--- src/rtl/matrix_loader_if.sv ---
// rtl/matrix_loader_if.sv - host stream, load config and memory write port bundle for matrix_loader
interface matrix_loader_if #(
   parameter int WIDTH  = 16,
   parameter int ADDR_W = 12
);
   logic              load_start;
   logic [ADDR_W-1:0] addr_A;
   logic [ADDR_W-1:0] addr_B;
   logic [8:0]        n;
   logic              in_valid;
   logic [WIDTH-1:0]  in_data;
   logic              in_ready;
   logic              mem_wren;
   logic [ADDR_W-1:0] mem_addr;
   logic [WIDTH-1:0]  mem_data;
   logic              new_data;
   logic              busy;
   logic              done;
   logic              err;
   logic [1:0]        err_code;
   logic [31:0]       writes_count;

   modport master (
      output load_start, addr_A, addr_B, n, in_valid, in_data,
      input  in_ready, mem_wren, mem_addr, mem_data, new_data, busy, done,
             err, err_code, writes_count
   );

   modport slave (
      input  load_start, addr_A, addr_B, n, in_valid, in_data,
      output in_ready, mem_wren, mem_addr, mem_data, new_data, busy, done,
             err, err_code, writes_count
   );
endinterface

--- src/rtl/matrix_loader.sv ---
// rtl/matrix_loader.sv - streams matrix A then B into the shared matrix memory and kicks the systolic run
module matrix_loader #(
   parameter int WIDTH  = 16,
   parameter int ADDR_W = 12,
   parameter int N_MAX  = 4
) (
   input  logic           clk,
   input  logic           rst,
   matrix_loader_if.slave bus
);
   localparam int CW        = 20;
   localparam int MEM_WORDS = 1 << ADDR_W;
   localparam int IDX_W     = (N_MAX > 1) ? $clog2(N_MAX * N_MAX) : 1;

   typedef enum logic [1:0] {
      S_IDLE,
      S_LOAD_A,
      S_LOAD_B,
      S_START
   } state_t;

   state_t            state_q;
   state_t            state_d;

   logic [ADDR_W-1:0] addr_a_q;
   logic [ADDR_W-1:0] addr_b_q;
   logic [IDX_W-1:0]  idx_q;
   logic [IDX_W-1:0]  last_idx_q;

   logic              mem_wren_q;
   logic [ADDR_W-1:0] mem_addr_q;
   logic [WIDTH-1:0]  mem_data_q;
   logic              new_data_q;
   logic              err_q;
   logic [1:0]        err_code_q;
   logic [31:0]       writes_count_q;

   logic [CW-1:0]     n_w;
   logic [CW-1:0]     sz_w;
   logic [CW-1:0]     a_w;
   logic [CW-1:0]     b_w;
   logic              bad_n;
   logic              bad_range;
   logic              bad_overlap;
   logic [1:0]        cfg_code;
   logic [IDX_W-1:0]  last_idx_d;

   // Region checks are done wide enough that base + size never wraps.
   always_comb begin
      n_w         = CW'(bus.n);
      sz_w        = n_w * n_w;
      a_w         = CW'(bus.addr_A);
      b_w         = CW'(bus.addr_B);
      bad_n       = (n_w == '0) || (n_w > CW'(N_MAX));
      bad_range   = ((a_w + sz_w) > CW'(MEM_WORDS)) || ((b_w + sz_w) > CW'(MEM_WORDS));
      bad_overlap = (a_w < (b_w + sz_w)) && (b_w < (a_w + sz_w));
      last_idx_d  = IDX_W'(sz_w - CW'(1));
      if (bad_n) begin
         cfg_code = 2'd1;
      end else if (bad_range) begin
         cfg_code = 2'd2;
      end else if (bad_overlap) begin
         cfg_code = 2'd3;
      end else begin
         cfg_code = 2'd0;
      end
   end

   logic              loading;
   logic              in_ready;
   logic              beat;
   logic              last_beat;
   logic              start_req;
   logic              start_ok;
   logic              start_bad;
   logic [ADDR_W-1:0] wr_base;
   logic [ADDR_W-1:0] wr_addr;

   always_comb begin
      state_d   = state_q;
      loading   = (state_q == S_LOAD_A) || (state_q == S_LOAD_B);
      in_ready  = loading && !rst;
      beat      = in_ready && bus.in_valid;
      last_beat = beat && (idx_q == last_idx_q);
      start_req = (state_q == S_IDLE) && bus.load_start;
      start_ok  = start_req && (cfg_code == 2'd0);
      start_bad = start_req && (cfg_code != 2'd0);
      wr_base   = (state_q == S_LOAD_A) ? addr_a_q : addr_b_q;
      wr_addr   = wr_base + ADDR_W'(idx_q);
      case (state_q)
         S_IDLE:   if (start_ok)  state_d = S_LOAD_A;
         S_LOAD_A: if (last_beat) state_d = S_LOAD_B;
         S_LOAD_B: if (last_beat) state_d = S_START;
         S_START:                 state_d = S_IDLE;
         default:                 state_d = S_IDLE;
      endcase
   end

   always_ff @(posedge clk) begin
      if (rst) begin
         state_q <= S_IDLE;
      end else begin
         state_q <= state_d;
      end
   end

   always_ff @(posedge clk) begin
      if (rst) begin
         addr_a_q       <= '0;
         addr_b_q       <= '0;
         idx_q          <= '0;
         last_idx_q     <= '0;
         mem_wren_q     <= 1'b0;
         mem_addr_q     <= '0;
         mem_data_q     <= '0;
         new_data_q     <= 1'b0;
         err_q          <= 1'b0;
         err_code_q     <= 2'd0;
         writes_count_q <= '0;
      end else begin
         mem_wren_q     <= beat;
         new_data_q     <= (state_q == S_START);
         err_q          <= start_bad;
         writes_count_q <= writes_count_q + 32'(mem_wren_q);
         if (beat) begin
            mem_addr_q <= wr_addr;
            mem_data_q <= bus.in_data;
            idx_q      <= last_beat ? '0 : idx_q + IDX_W'(1);
         end
         if (start_ok) begin
            addr_a_q   <= bus.addr_A;
            addr_b_q   <= bus.addr_B;
            last_idx_q <= last_idx_d;
            idx_q      <= '0;
            err_code_q <= 2'd0;
         end else if (start_bad) begin
            err_code_q <= cfg_code;
         end
      end
   end

   assign bus.in_ready     = in_ready;
   assign bus.busy         = (state_q != S_IDLE) && !rst;
   assign bus.mem_wren     = mem_wren_q;
   assign bus.mem_addr     = mem_addr_q;
   assign bus.mem_data     = mem_data_q;
   assign bus.new_data     = new_data_q;
   assign bus.done         = new_data_q;
   assign bus.err          = err_q;
   assign bus.err_code     = err_code_q;
   assign bus.writes_count = writes_count_q;
endmodule

--- src/flat_wrapper.sv ---
// flat-port wrapper written by rule: the top's interface ports become plain ports
module matrix_loader_flat 
#(
   parameter int WIDTH  = 16,
   parameter int ADDR_W = 12,
   parameter int N_MAX  = 4
)
  (clk, rst, bus_load_start, bus_addr_A, bus_addr_B, bus_n, bus_in_valid, bus_in_data, bus_in_ready, bus_mem_wren, bus_mem_addr, bus_mem_data, bus_new_data, bus_busy, bus_done, bus_err, bus_err_code, bus_writes_count);
  matrix_loader_if #(.WIDTH(WIDTH), .ADDR_W(ADDR_W)) bus_i ();
  input  logic clk;
  input  logic rst;
  input wire logic [$bits(bus_i.load_start)-1:0] bus_load_start;
  input wire logic [$bits(bus_i.addr_A)-1:0] bus_addr_A;
  input wire logic [$bits(bus_i.addr_B)-1:0] bus_addr_B;
  input wire logic [$bits(bus_i.n)-1:0] bus_n;
  input wire logic [$bits(bus_i.in_valid)-1:0] bus_in_valid;
  input wire logic [$bits(bus_i.in_data)-1:0] bus_in_data;
  output wire logic [$bits(bus_i.in_ready)-1:0] bus_in_ready;
  output wire logic [$bits(bus_i.mem_wren)-1:0] bus_mem_wren;
  output wire logic [$bits(bus_i.mem_addr)-1:0] bus_mem_addr;
  output wire logic [$bits(bus_i.mem_data)-1:0] bus_mem_data;
  output wire logic [$bits(bus_i.new_data)-1:0] bus_new_data;
  output wire logic [$bits(bus_i.busy)-1:0] bus_busy;
  output wire logic [$bits(bus_i.done)-1:0] bus_done;
  output wire logic [$bits(bus_i.err)-1:0] bus_err;
  output wire logic [$bits(bus_i.err_code)-1:0] bus_err_code;
  output wire logic [$bits(bus_i.writes_count)-1:0] bus_writes_count;
  assign bus_i.load_start = bus_load_start;
  assign bus_i.addr_A = bus_addr_A;
  assign bus_i.addr_B = bus_addr_B;
  assign bus_i.n = bus_n;
  assign bus_i.in_valid = bus_in_valid;
  assign bus_i.in_data = bus_in_data;
  assign bus_in_ready = bus_i.in_ready;
  assign bus_mem_wren = bus_i.mem_wren;
  assign bus_mem_addr = bus_i.mem_addr;
  assign bus_mem_data = bus_i.mem_data;
  assign bus_new_data = bus_i.new_data;
  assign bus_busy = bus_i.busy;
  assign bus_done = bus_i.done;
  assign bus_err = bus_i.err;
  assign bus_err_code = bus_i.err_code;
  assign bus_writes_count = bus_i.writes_count;
  matrix_loader #(.WIDTH(WIDTH), .ADDR_W(ADDR_W), .N_MAX(N_MAX)) u_core (.clk(clk), .rst(rst), .bus(bus_i));
endmodule
--- config.mk ---
export PLATFORM = asap7
export DESIGN_NAME = matrix_loader_flat
export DESIGN_NICKNAME = d
export VERILOG_FILES = /design/src/rtl/matrix_loader_if.sv /design/src/rtl/matrix_loader.sv /design/src/flat_wrapper.sv
export SDC_FILE = /design/constraint.sdc
export NUM_CORES = 1
export LEC_CHECK = 0
export ABC_CLOCK_PERIOD_IN_PS = 2100
export BUFFER_PORTS_ARGS = -buffer_cell BUFx2_ASAP7_75t_R
export CAP_MARGIN = 25
export CORE_MARGIN = 1
export CORE_UTILIZATION = 63
export CORNER = BC
export CTS_CLUSTER_DIAMETER = 30
export DETAILED_ROUTE_END_ITERATION = 6
export PLACE_DENSITY = 0.94
export SLEW_MARGIN = 20
export SYNTH_ARGS = -nofsm -noshare
export SYNTH_HDL_FRONTEND = slang
export SYNTH_SLANG_ARGS = --single-unit
--- constraint.sdc ---
# times in ps, capacitances in fF
create_clock -name clk -period 2100 [get_ports clk]
set_clock_uncertainty 20 [all_clocks]
set_input_delay 0 -clock clk [delete_from_list [all_inputs] [get_ports clk]]
set_output_delay 0 -clock clk [all_outputs]
set_load 0.5 [all_outputs]
==> results.py, run 1 <==
metrics = {
    "power_and_ir_drop": {
        "power_uw": 403.4,
        "cellLeakagePower_uw": 0.1026,
        "ir_worst_vdd_mv": 1.591,
        "powerDensity_nw_per_um2": 2803,
    },
    "logic_synthesis": {
        "synth_cell_types": 45,
        "synth_fp_nets": 1124,
        "synth_area_per_cell_sq_um": 0.1164,
        "netlist_area_sq_um": 120.6,
        "seq_area_frac_synth": 0.2369,
        "syn_inst": 1036,
        "yosysTopAreaCell": "DFFHQNx1",
        "synth_area_leaders": "DFFHQNx1, XNOR2x2, AO21x1",
        "yosysWarningCount": 1,
        "synth_ff_type": "DFFHQNx1",
        "yosys_register_bits": 98,
        "async_reset_ff_frac": 0,
        "synth_top_area_frac": 0.2369,
    },
    "route": {
        "via_count": 10494,
        "avgRoutedWirePerCell_um": 2.067,
        "drt_iter0_markers": 411,
        "drtPass1Iterations": 6,
        "via_per_inst": 7.506,
        "wl_um": 2890,
        "drc": 0,
        "drt.antenna.violating_nets": 0,
    },
    "run_status": {
        "outcome": "complete, no violations",
    },
    "floorplan": {
        "start_util": 0.6489,
        "core_area_sq_um": 185.9,
        "ios": 121,
        "die_y_um": 15.84,
        "die_x_um": 15.84,
        "row_count": 50,
        "die-area_sq_um": 250.8,
    },
    "worst_setup_path": {
        "r2r_cells": 13,
        "required_ps": 2121,
        "critPathKind": "in -> reg",
        "crit_arrival_ps": 871,
        "startpoint_type": "input port",
        "rr_startpoint": "u_core.bus.mem_wren$_SDFF_PP0_",
        "end_kind": "flop",
        "reg2reg_slack_ps": 1591,
        "reg2reg_to": "u_core.bus.writes_count[31]$_SDFF_PP0_",
        "worstPathMaxFanout": 30,
    },
    "global_route": {
        "grt_pass1_vias": 9673,
        "grt_max_degree": 83,
        "grt_pass1_wl_um": 4576,
        "overflow": 0,
        "track_usage": 0.1382,
    },
    "clocking": {
        "cts_tree": "built",
        "post_cts_resized": 0,
        "ctsHtreeMaxLevel": 3,
        "cts_setup_buffers": 0,
        "cts_root_buffer": "BUFx4",
        "clock_latency_ps": 50,
        "clockBufferDepth": 2,
        "cts_buffers": 9,
        "clk_pin_slew_ps": 20,
        "cts-hold-fix-buffers": 188,
        "cts_sinks": 98,
    },
    "timing": {
        "period_share": 0.4046,
        "setup_viol": 0,
        "drv_slew": 0,
        "fmax_mhz": 1177,
        "slew_headroom": 0.4990,
        "rsz0062_at_grt": "no",
        "tns_ps": 0,
        "worst_pin_slew_ps": 160.3,
        "fin_crit_ps": 849.6,
        "finalHoldViolCount": 0,
    },
    "finish": {
        "syn_to_final_growth_pct": 19.30,
        "diodes": 0,
        "drive_gt1_frac": 0.4908,
        "nets": 1381,
    },
    "hold_path": {
        "hold_depth": 6,
        "hp-class": "in -> reg",
        "hold_end": "u_core.addr_a_q[0]$_SDFFE_PP0P_",
        "hold_start": "bus_addr_A[0]",
    },
    "placement": {
        "dp_hpwl_um": 1795,
        "portBuffers": 120,
        "place_congestion": 0.5889,
    },
    "run": {
        "drv_cap": 0,
    },
}
-- layout make-up --
class	instances	area, sq um
Clock buffer	14	2.056
Clock inverter	2	0.1458
Fill cell	727	41.98
Inverter	170	7.450
Multi-Input combinational cell	703	79.88
Sequential cell	98	28.58
Tap cell	100	2.916
Timing Repair Buffer	311	22.89
-- sequential cells by signal (all words and copies together), names as in the netlist --
| name | flops |
|---|---|
| u_core.idx_q | 4 |
| u_core.bus.err | 1 |
| u_core.addr_b_q | 12 |
| u_core.bus.mem_addr | 12 |
| u_core.bus.writes_count | 32 |
| u_core.state_q | 2 |
| u_core.addr_a_q | 12 |
| u_core.bus.err_code | 2 |
| u_core.bus.mem_data | 16 |
| u_core.bus.mem_wren | 1 |
| u_core.last_idx_q | 3 |
| u_core.bus.done | 1 |
-- cells in the final DEF (no fill, tap or decap), types with 9 or more instances in the layout --
master    count
MAJx2        32
OR3x1        26
OR4x1        13
OR5x1         9
AND3x1       66
XNOR2x2      53
BUFx2       310
OA21x2       27
AND2x2       75
BUFx4         9
FAx1         35
OA211x2      63
DFFHQNx1     98
XOR2x2       18
NAND2x1      43
AOI21x1      11
OR2x2        12
NOR2x1       26
OAI21x1      17
AO21x1       96
INVx1       169
AND4x1       15
-- worst max-delay path, stage by stage --
cell     delay [ps]
BUFx2            11
BUFx2            34
AND2x2           29
FAx1             49
INVx1            19
FAx1             35
INVx1            17
FAx1             32
INVx1            15
FAx1             76
INVx1            42
AND2x2           30
AND2x2           15
OR5x1            43
AO21x1           23
AO21x1           21
OA21x2           18
OA21x2           18
MAJx2            22
FAx1             26
AND4x1           24
AND4x1           27
OAI21x1          12
OR4x1            78
NOR2x1           96
AO21x1           23
BUFx2            14
-- metal layers --
metal,wire [um],vias to the layer above,global-route usage
M1,-,3934,-
M2,874,5573,0.2917
M3,1560,874,0.3117
M4,358,111,0.02719
M5,95,2,0.03321
M6,0,0,0
M7,0,-,0
-- cell usage after synthesis (4+ instances only) --
| master | number |
|---|---|
| NOR2x1 | 26 |
| DFFHQNx1 | 98 |
| NAND3x1 | 4 |
| AOI21x1 | 11 |
| AND2x2 | 75 |
| NAND2x1 | 43 |
| OAI21x1 | 17 |
| AND4x1 | 15 |
| AOI211x1 | 4 |
| OR3x4 | 4 |
| XNOR2x2 | 53 |
| OR2x2 | 12 |
| MAJx2 | 32 |
| INVx1 | 170 |
| AO21x1 | 96 |
| FAx1 | 35 |
| AO22x1 | 5 |
| OA211x2 | 63 |
| AND5x1 | 5 |
| AO32x1 | 5 |
| BUFx2 | 65 |
| AND3x1 | 66 |
| OR4x1 | 13 |
| AO221x1 | 6 |
| OR3x1 | 26 |
| XOR2x2 | 18 |
| OR3x2 | 6 |
| OR5x1 | 9 |
| OA21x2 | 27 |
-- per-stage QoR --
step                setup WS, ps  hold WS, ps  cells    util  instance area [sq um]
finish                      1250        2.240   1398  0.7742                  143.9
global route                1227        2.257   1398  0.7742                  143.9
CTS                         1267       0.5562   1398  0.7742                  143.9
detailed placement          1224        2.518   1194  0.6886                  128.0
global placement            1230        2.379   1192  0.6867                  127.7
floorplan                   1375       -8.924   1036       -                  120.6
-- how the worst max path moves through the flow --
stage          cells past startpoint  slack, ps      from                              end
2_1_floorplan                     29       1375  bus_n[0]   u_core.state_q[0]$_SDFFE_PP0P_
3_3_place_gp                      26       1230  bus_n[0]  u_core.addr_a_q[4]$_SDFFE_PP0P_
3_5_place_dp                      25       1224  bus_n[0]   u_core.state_q[0]$_SDFFE_PP0P_
4_1_cts                           27       1267  bus_n[0]  u_core.addr_b_q[8]$_SDFFE_PP0P_
5_1_grt                           27       1227  bus_n[0]  u_core.addr_a_q[6]$_SDFFE_PP0P_
6_report                          27       1250  bus_n[0]  u_core.addr_a_q[3]$_SDFFE_PP0P_
-- power breakdown --
part | total (uW) | leakage [uW] | internal (uW) | switching (uW)
sequential | 69.9 | 0.0162 | 69.9 | 0.0645
clock | 50.4 | 0.00187 | 25.7 | 24.6
combinational | 283 | 0.0846 | 134 | 149
-- cells by family (layout without fill, tap and decap cells) --
logic type,Yosys count,after routing,share of synthesized area
XOR/XNOR,72,72,0.09584
adder cells (fa/ha/maj),67,67,0.09403
buffers and inverters,235,497,0.1009
AO/OA/AOI/OAI,252,252,0.2317
AND/OR/NAND/NOR,312,312,0.2406
flip-flops,98,98,0.2369
(Power assumes the default switching activity.)
==> inputs of run 2 (changes only) <==
- ABC_CLOCK_PERIOD_IN_PS: 2100 -> 750
- CORE_UTILIZATION: 63 -> 54
- PLACE_DENSITY: 0.94 -> 0.87
- clock period: 2100 -> 750 ps (I/O delays scaled with it)
==> run 2 against run 1 <==
Effect of this change:
- sequential power grew to 2.8 times the previous value
- worst setup slack worse by 1200 ps
- total power grew to 2.7 times the previous value
- die area is 14% higher
- clock power grew to 2.6 times the previous value
- clock-buffer cell count stayed put
- worst hold slack worse by 1.5 ps
- final cell count is 1.4% higher
- non-clock buffer count is 10 higher
- register-to-register slack worse by 1300 ps
==> results.py, run 2 (same netlist as run 1, synthesis figures left out) <==
metrics = {
    "timing": {
        "worst_pin_slew_ps": 138.5,
        "finalHoldViolCount": 0,
        "fmax_mhz": 1446,
        "period_share": 0.9222,
        "tns_ps": 0,
        "rsz0062_at_grt": "no",
        "drv_slew": 0,
        "slew_headroom": 0.5671,
        "setup_viol": 0,
        "fin_crit_ps": 691.6,
        "worst_hold_slack_ps": 0.7865,
    },
    "worst_setup_path": {
        "end_kind": "flop",
        "crit_arrival_ps": 712,
        "cp_common_cell": "FAx1",
        "reg2reg_slack_ps": 244,
        "rr_startpoint": "u_core.bus.mem_wren$_SDFF_PP0_",
        "required_ps": 770,
        "worstPathMaxFanout": 24,
        "r2r_cells": 13,
        "critPathBufInv": 8,
        "reg2reg_to": "u_core.bus.writes_count[31]$_SDFF_PP0_",
        "crit_family": "adder cells",
        "cp_slowest_cell": "FAx1",
        "critPathKind": "in -> reg",
        "startpoint_type": "input port",
        "critPathMaxStageDelay_ps": 66,
    },
    "clocking": {
        "cts_root_buffer": "BUFx4",
        "clk_pin_slew_ps": 23,
        "clockBufferDepth": 2,
        "clock_latency_ps": 49,
        "cts_buffers": 9,
        "cts_sinks": 98,
        "cts_tree": "built",
        "post_cts_resized": 0,
        "ctsHtreeMaxLevel": 3,
    },
    "finish": {
        "final_common_cell": "BUFx2",
        "final_cell_mix": "BUFx2, INVx1, DFFHQNx1",
        "syn_to_final_growth_pct": 20.01,
        "largest_reg_flops": 32,
        "nets": 1391,
        "diodes": 0,
        "drive_gt1_frac": 0.4946,
        "fillers": 1054,
    },
    "floorplan": {
        "core_area_sq_um": 221.3,
        "start_util": 0.5451,
        "die-area_sq_um": 287.2,
        "row_count": 55,
        "die_x_um": 16.95,
        "ios": 121,
        "die_y_um": 16.95,
    },
    "run": {
        "drv_cap": 0,
    },
    "route": {
        "drtPass1Iterations": 4,
        "via_per_inst": 7.050,
        "drt.antenna.violating_nets": 0,
        "drc": 0,
        "via_count": 9997,
        "avgRoutedWirePerCell_um": 1.826,
        "drt_iter0_markers": 186,
        "wl_um": 2589,
    },
    "placement": {
        "portBuffers": 120,
        "place_congestion": 0.5976,
        "dp_hpwl_um": 1795,
    },
    "power_and_ir_drop": {
        "cellLeakagePower_uw": 0.1030,
        "ir_worst_vdd_mv": 3.878,
        "powerDensity_nw_per_um2": 7624,
        "power_uw": 1104,
    },
    "run_status": {
        "outcome": "complete, no violations",
    },
    "hold_path": {
        "hp-class": "in -> reg",
        "hold_end": "u_core.last_idx_q[3]$_SDFFE_PP0P_",
        "hold_depth": 5,
        "hold_start": "bus_n[2]",
    },
    "global_route": {
        "track_usage": 0.1084,
        "grt_max_degree": 65,
        "grt_pass1_wl_um": 4221,
        "grt_pass1_vias": 9307,
        "overflow": 0,
    },
}
-- run 2: worst max-delay path by stage --
stage | from | to | slack (ps) | cells past startpoint
6_report | bus_n[7] | u_core.addr_a_q[7]$_SDFFE_PP0P_ | 58 | 29
5_1_grt | bus_n[7] | u_core.addr_a_q[5]$_SDFFE_PP0P_ | 32 | 29
4_1_cts | bus_n[7] | u_core.addr_a_q[5]$_SDFFE_PP0P_ | 62 | 29
3_5_place_dp | bus_n[2] | u_core.addr_a_q[5]$_SDFFE_PP0P_ | 30 | 27
3_3_place_gp | bus_n[7] | u_core.addr_a_q[5]$_SDFFE_PP0P_ | 40 | 27
2_1_floorplan | bus_n[0] | u_core.state_q[0]$_SDFFE_PP0P_ | 25 | 29
-- run 2: area by class of cell --
cell class | count | area, sq um | share of cell area
multi-input cells | 703 | 79.88 | 0.5518
flip-flops and latches | 98 | 28.58 | 0.1974
repair buffers | 321 | 23.66 | 0.1634
inverters | 170 | 7.450 | 0.05146
well taps | 110 | 3.208 | 0.02216
clock buffers | 14 | 1.808 | 0.01249
clock inverters | 2 | 0.1895 | 0.001309
-- run 2: tightest hold or removal path, stage by stage --
cell and delay, ps:
BUFx2 20, XOR2x2 23, AO21x1 13, AND2x2 12
AO21x1 13
-- run 2: stage by stage --
step	area [sq um]	util	std cells	setup WS, ps
final	144.8	0.6542	1418	58.39
after floorplan	120.6	-	1036	25.03
after CTS	144.8	0.6542	1418	62.50
after global routing	144.8	0.6542	1418	32.26
after global placement	129.0	0.5829	1214	39.82
after detailed placement	129.2	0.5835	1215	29.75
-- run 2: report_power, final --
group | switching [uW] | total, uW | internal, uW
Combinational | 409 | 778 | 369
Clock | 67.4 | 130 | 62.5
Sequential | 0.188 | 196 | 196
-- run 2: metal layers --
metal	global-route usage	routed length [um]
M2	0.2393	894
M3	0.2386	1362
M4	0.02007	259
M5	0.02507	71
M6	0	1
M7	0	0
-- run 2: timing repair --
action / in CTS / in global routing
setup buffers: 0 / 0
hold endpoints to repair: 61 / 0
hold buffers: 187 / 0
==> inputs of run 3 (changes only) <==
- HOLD_SLACK_MARGIN: not set -> 12.0
==> run 3 against run 2 <==
Effect of this change:
- utilization grew 1.7 points
- non-clock buffer count grew 51
- total power grew 0.68%
- sequential cell count is the same
- critical path type unchanged
- largest cell class unchanged
==> results.py, run 3 (same netlist as run 1, synthesis figures left out) <==
metrics = {
    "floorplan": {
        "core_area_sq_um": 221.3,
        "start_util": 0.5451,
        "die_y_um": 16.95,
        "ios": 121,
        "row_count": 55,
        "die-area_sq_um": 287.2,
        "die_x_um": 16.95,
    },
    "hold_path": {
        "hold_start": "rst",
        "hold_depth": 7,
        "hp-class": "in -> reg",
        "hold_end": "u_core.bus.mem_addr[0]$_SDFFE_PP0P_",
    },
    "route": {
        "drtPass1Iterations": 5,
        "wl_um": 2717,
        "drt_iter0_markers": 208,
        "drt.antenna.violating_nets": 0,
        "avgRoutedWirePerCell_um": 1.850,
        "via_count": 10244,
        "drc": 0,
        "via_per_inst": 6.973,
    },
    "clocking": {
        "cts_setup_buffers": 0,
        "clock_latency_ps": 49,
        "cts_sinks": 98,
        "cts-hold-fix-buffers": 238,
        "clk_pin_slew_ps": 23,
        "cts_tree": "built",
        "clockBufferDepth": 2,
        "ctsHtreeMaxLevel": 3,
        "post_cts_resized": 0,
        "cts_root_buffer": "BUFx4",
        "cts_buffers": 9,
    },
    "placement": {
        "portBuffers": 120,
        "place_congestion": 0.5976,
        "dp_hpwl_um": 1795,
    },
    "finish": {
        "final_util": 0.6709,
        "final_cell_mix": "BUFx2, INVx1, DFFHQNx1",
        "diodes": 0,
        "nets": 1442,
        "drive_gt1_frac": 0.5136,
        "largest_reg_flops": 32,
        "final_common_cell": "BUFx2",
        "syn_to_final_growth_pct": 23.10,
    },
    "worst_setup_path": {
        "worstPathMaxFanout": 24,
        "startpoint_type": "input port",
        "end_kind": "flop",
        "crit_arrival_ps": 718,
        "cp_slowest_cell": "FAx1",
        "required_ps": 771,
        "critPathMaxStageDelay_ps": 66,
        "reg2reg_to": "u_core.bus.writes_count[31]$_SDFF_PP0_",
        "reg2reg_slack_ps": 244,
        "rr_startpoint": "u_core.bus.mem_wren$_SDFF_PP0_",
        "cp_common_cell": "FAx1",
        "crit_family": "adder cells",
        "critPathKind": "in -> reg",
        "critPathBufInv": 8,
        "r2r_cells": 13,
    },
    "power_and_ir_drop": {
        "ir_worst_vdd_mv": 4.094,
        "cellLeakagePower_uw": 0.1055,
        "powerDensity_nw_per_um2": 7483,
        "power_uw": 1111,
    },
    "timing": {
        "fmax_mhz": 1434,
        "rsz0062_at_grt": "no",
        "finalHoldViolCount": 0,
        "setup_viol": 0,
        "fin_crit_ps": 697.4,
        "slew_headroom": 0.5776,
        "drv_slew": 0,
        "period_share": 0.9299,
        "tns_ps": 0,
        "worst_pin_slew_ps": 135.2,
    },
    "global_route": {
        "grt_pass1_vias": 9721,
        "grt_max_degree": 65,
        "grt_pass1_wl_um": 4417,
        "track_usage": 0.1138,
        "overflow": 0,
    },
    "run_status": {
        "outcome": "complete, no violations",
    },
    "run": {
        "drv_cap": 0,
    },
}
==> run 3: cell types whose count changed in the layout (fill, tap and decap cells not counted), sizes merged <==
cell,change
BUF,+51
==> run 3: cell type report <==
cell class	instances	area (sq um)
clock buffers	14	1.808
clock inverters	2	0.1895
fillers	1012	72.83
inverters	170	7.450
multi-input cells	703	79.88
flip-flops and latches	98	28.58
well taps	110	3.208
repair buffers	372	27.38
==> run 3: tightest hold or removal path: cells and delay by family <==
family | cells | cell delay [ps]
buffers and inverters | 6 | 83
AND/OR/NAND/NOR | 1 | 11
==> run 3: how the worst max path moves through the flow <==
stage                                                 end  slack (ps)  depth (start not counted)     start
after CTS                 u_core.addr_a_q[5]$_SDFFE_PP0P_          61                         29  bus_n[2]
after global routing      u_core.addr_b_q[9]$_SDFFE_PP0P_          28                         29  bus_n[2]
after global placement    u_core.addr_a_q[5]$_SDFFE_PP0P_          40                         27  bus_n[7]
after floorplan            u_core.state_q[0]$_SDFFE_PP0P_          25                         29  bus_n[0]
final                     u_core.addr_b_q[9]$_SDFFE_PP0P_          53                         29  bus_n[2]
after detailed placement  u_core.addr_a_q[5]$_SDFFE_PP0P_          30                         27  bus_n[2]
==> run 3: metal layers <==
metal	global-route usage	vias to the layer above	wire, um
M1	-	4055	-
M2	0.2431	5437	901
M5	0.02664	0	79
M3	0.2585	668	1453
M7	0	-	0
M6	0	0	0
M4	0.01897	84	283
==> run 3: where the power goes <==
group / switching [uW] / leakage, uW / internal [uW] / total [uW]
Clock: 67.9 / 0.00165 / 62.5 / 130
Sequential: 0.188 / 0.0162 / 196 / 196
Combinational: 413 / 0.0877 / 372 / 785
Total: 481 / 0.105 / 630 / 1110
==> run 3: stage by stage <==
| step | worst slack [ps] | area (sq um) | std cells | hold slack, ps |
|---|---|---|---|---|
| 2_1_floorplan | 25.03 | 120.6 | 1036 | -8.924 |
| 3_3_place_gp | 39.82 | 129.0 | 1214 | 2.414 |
| 3_5_place_dp | 29.75 | 129.2 | 1215 | 2.503 |
| 4_1_cts | 61.23 | 148.5 | 1469 | 12.35 |
| 5_1_grt | 28.40 | 148.5 | 1469 | 12.94 |
| 6_report | 52.57 | 148.5 | 1469 | 12.83 |
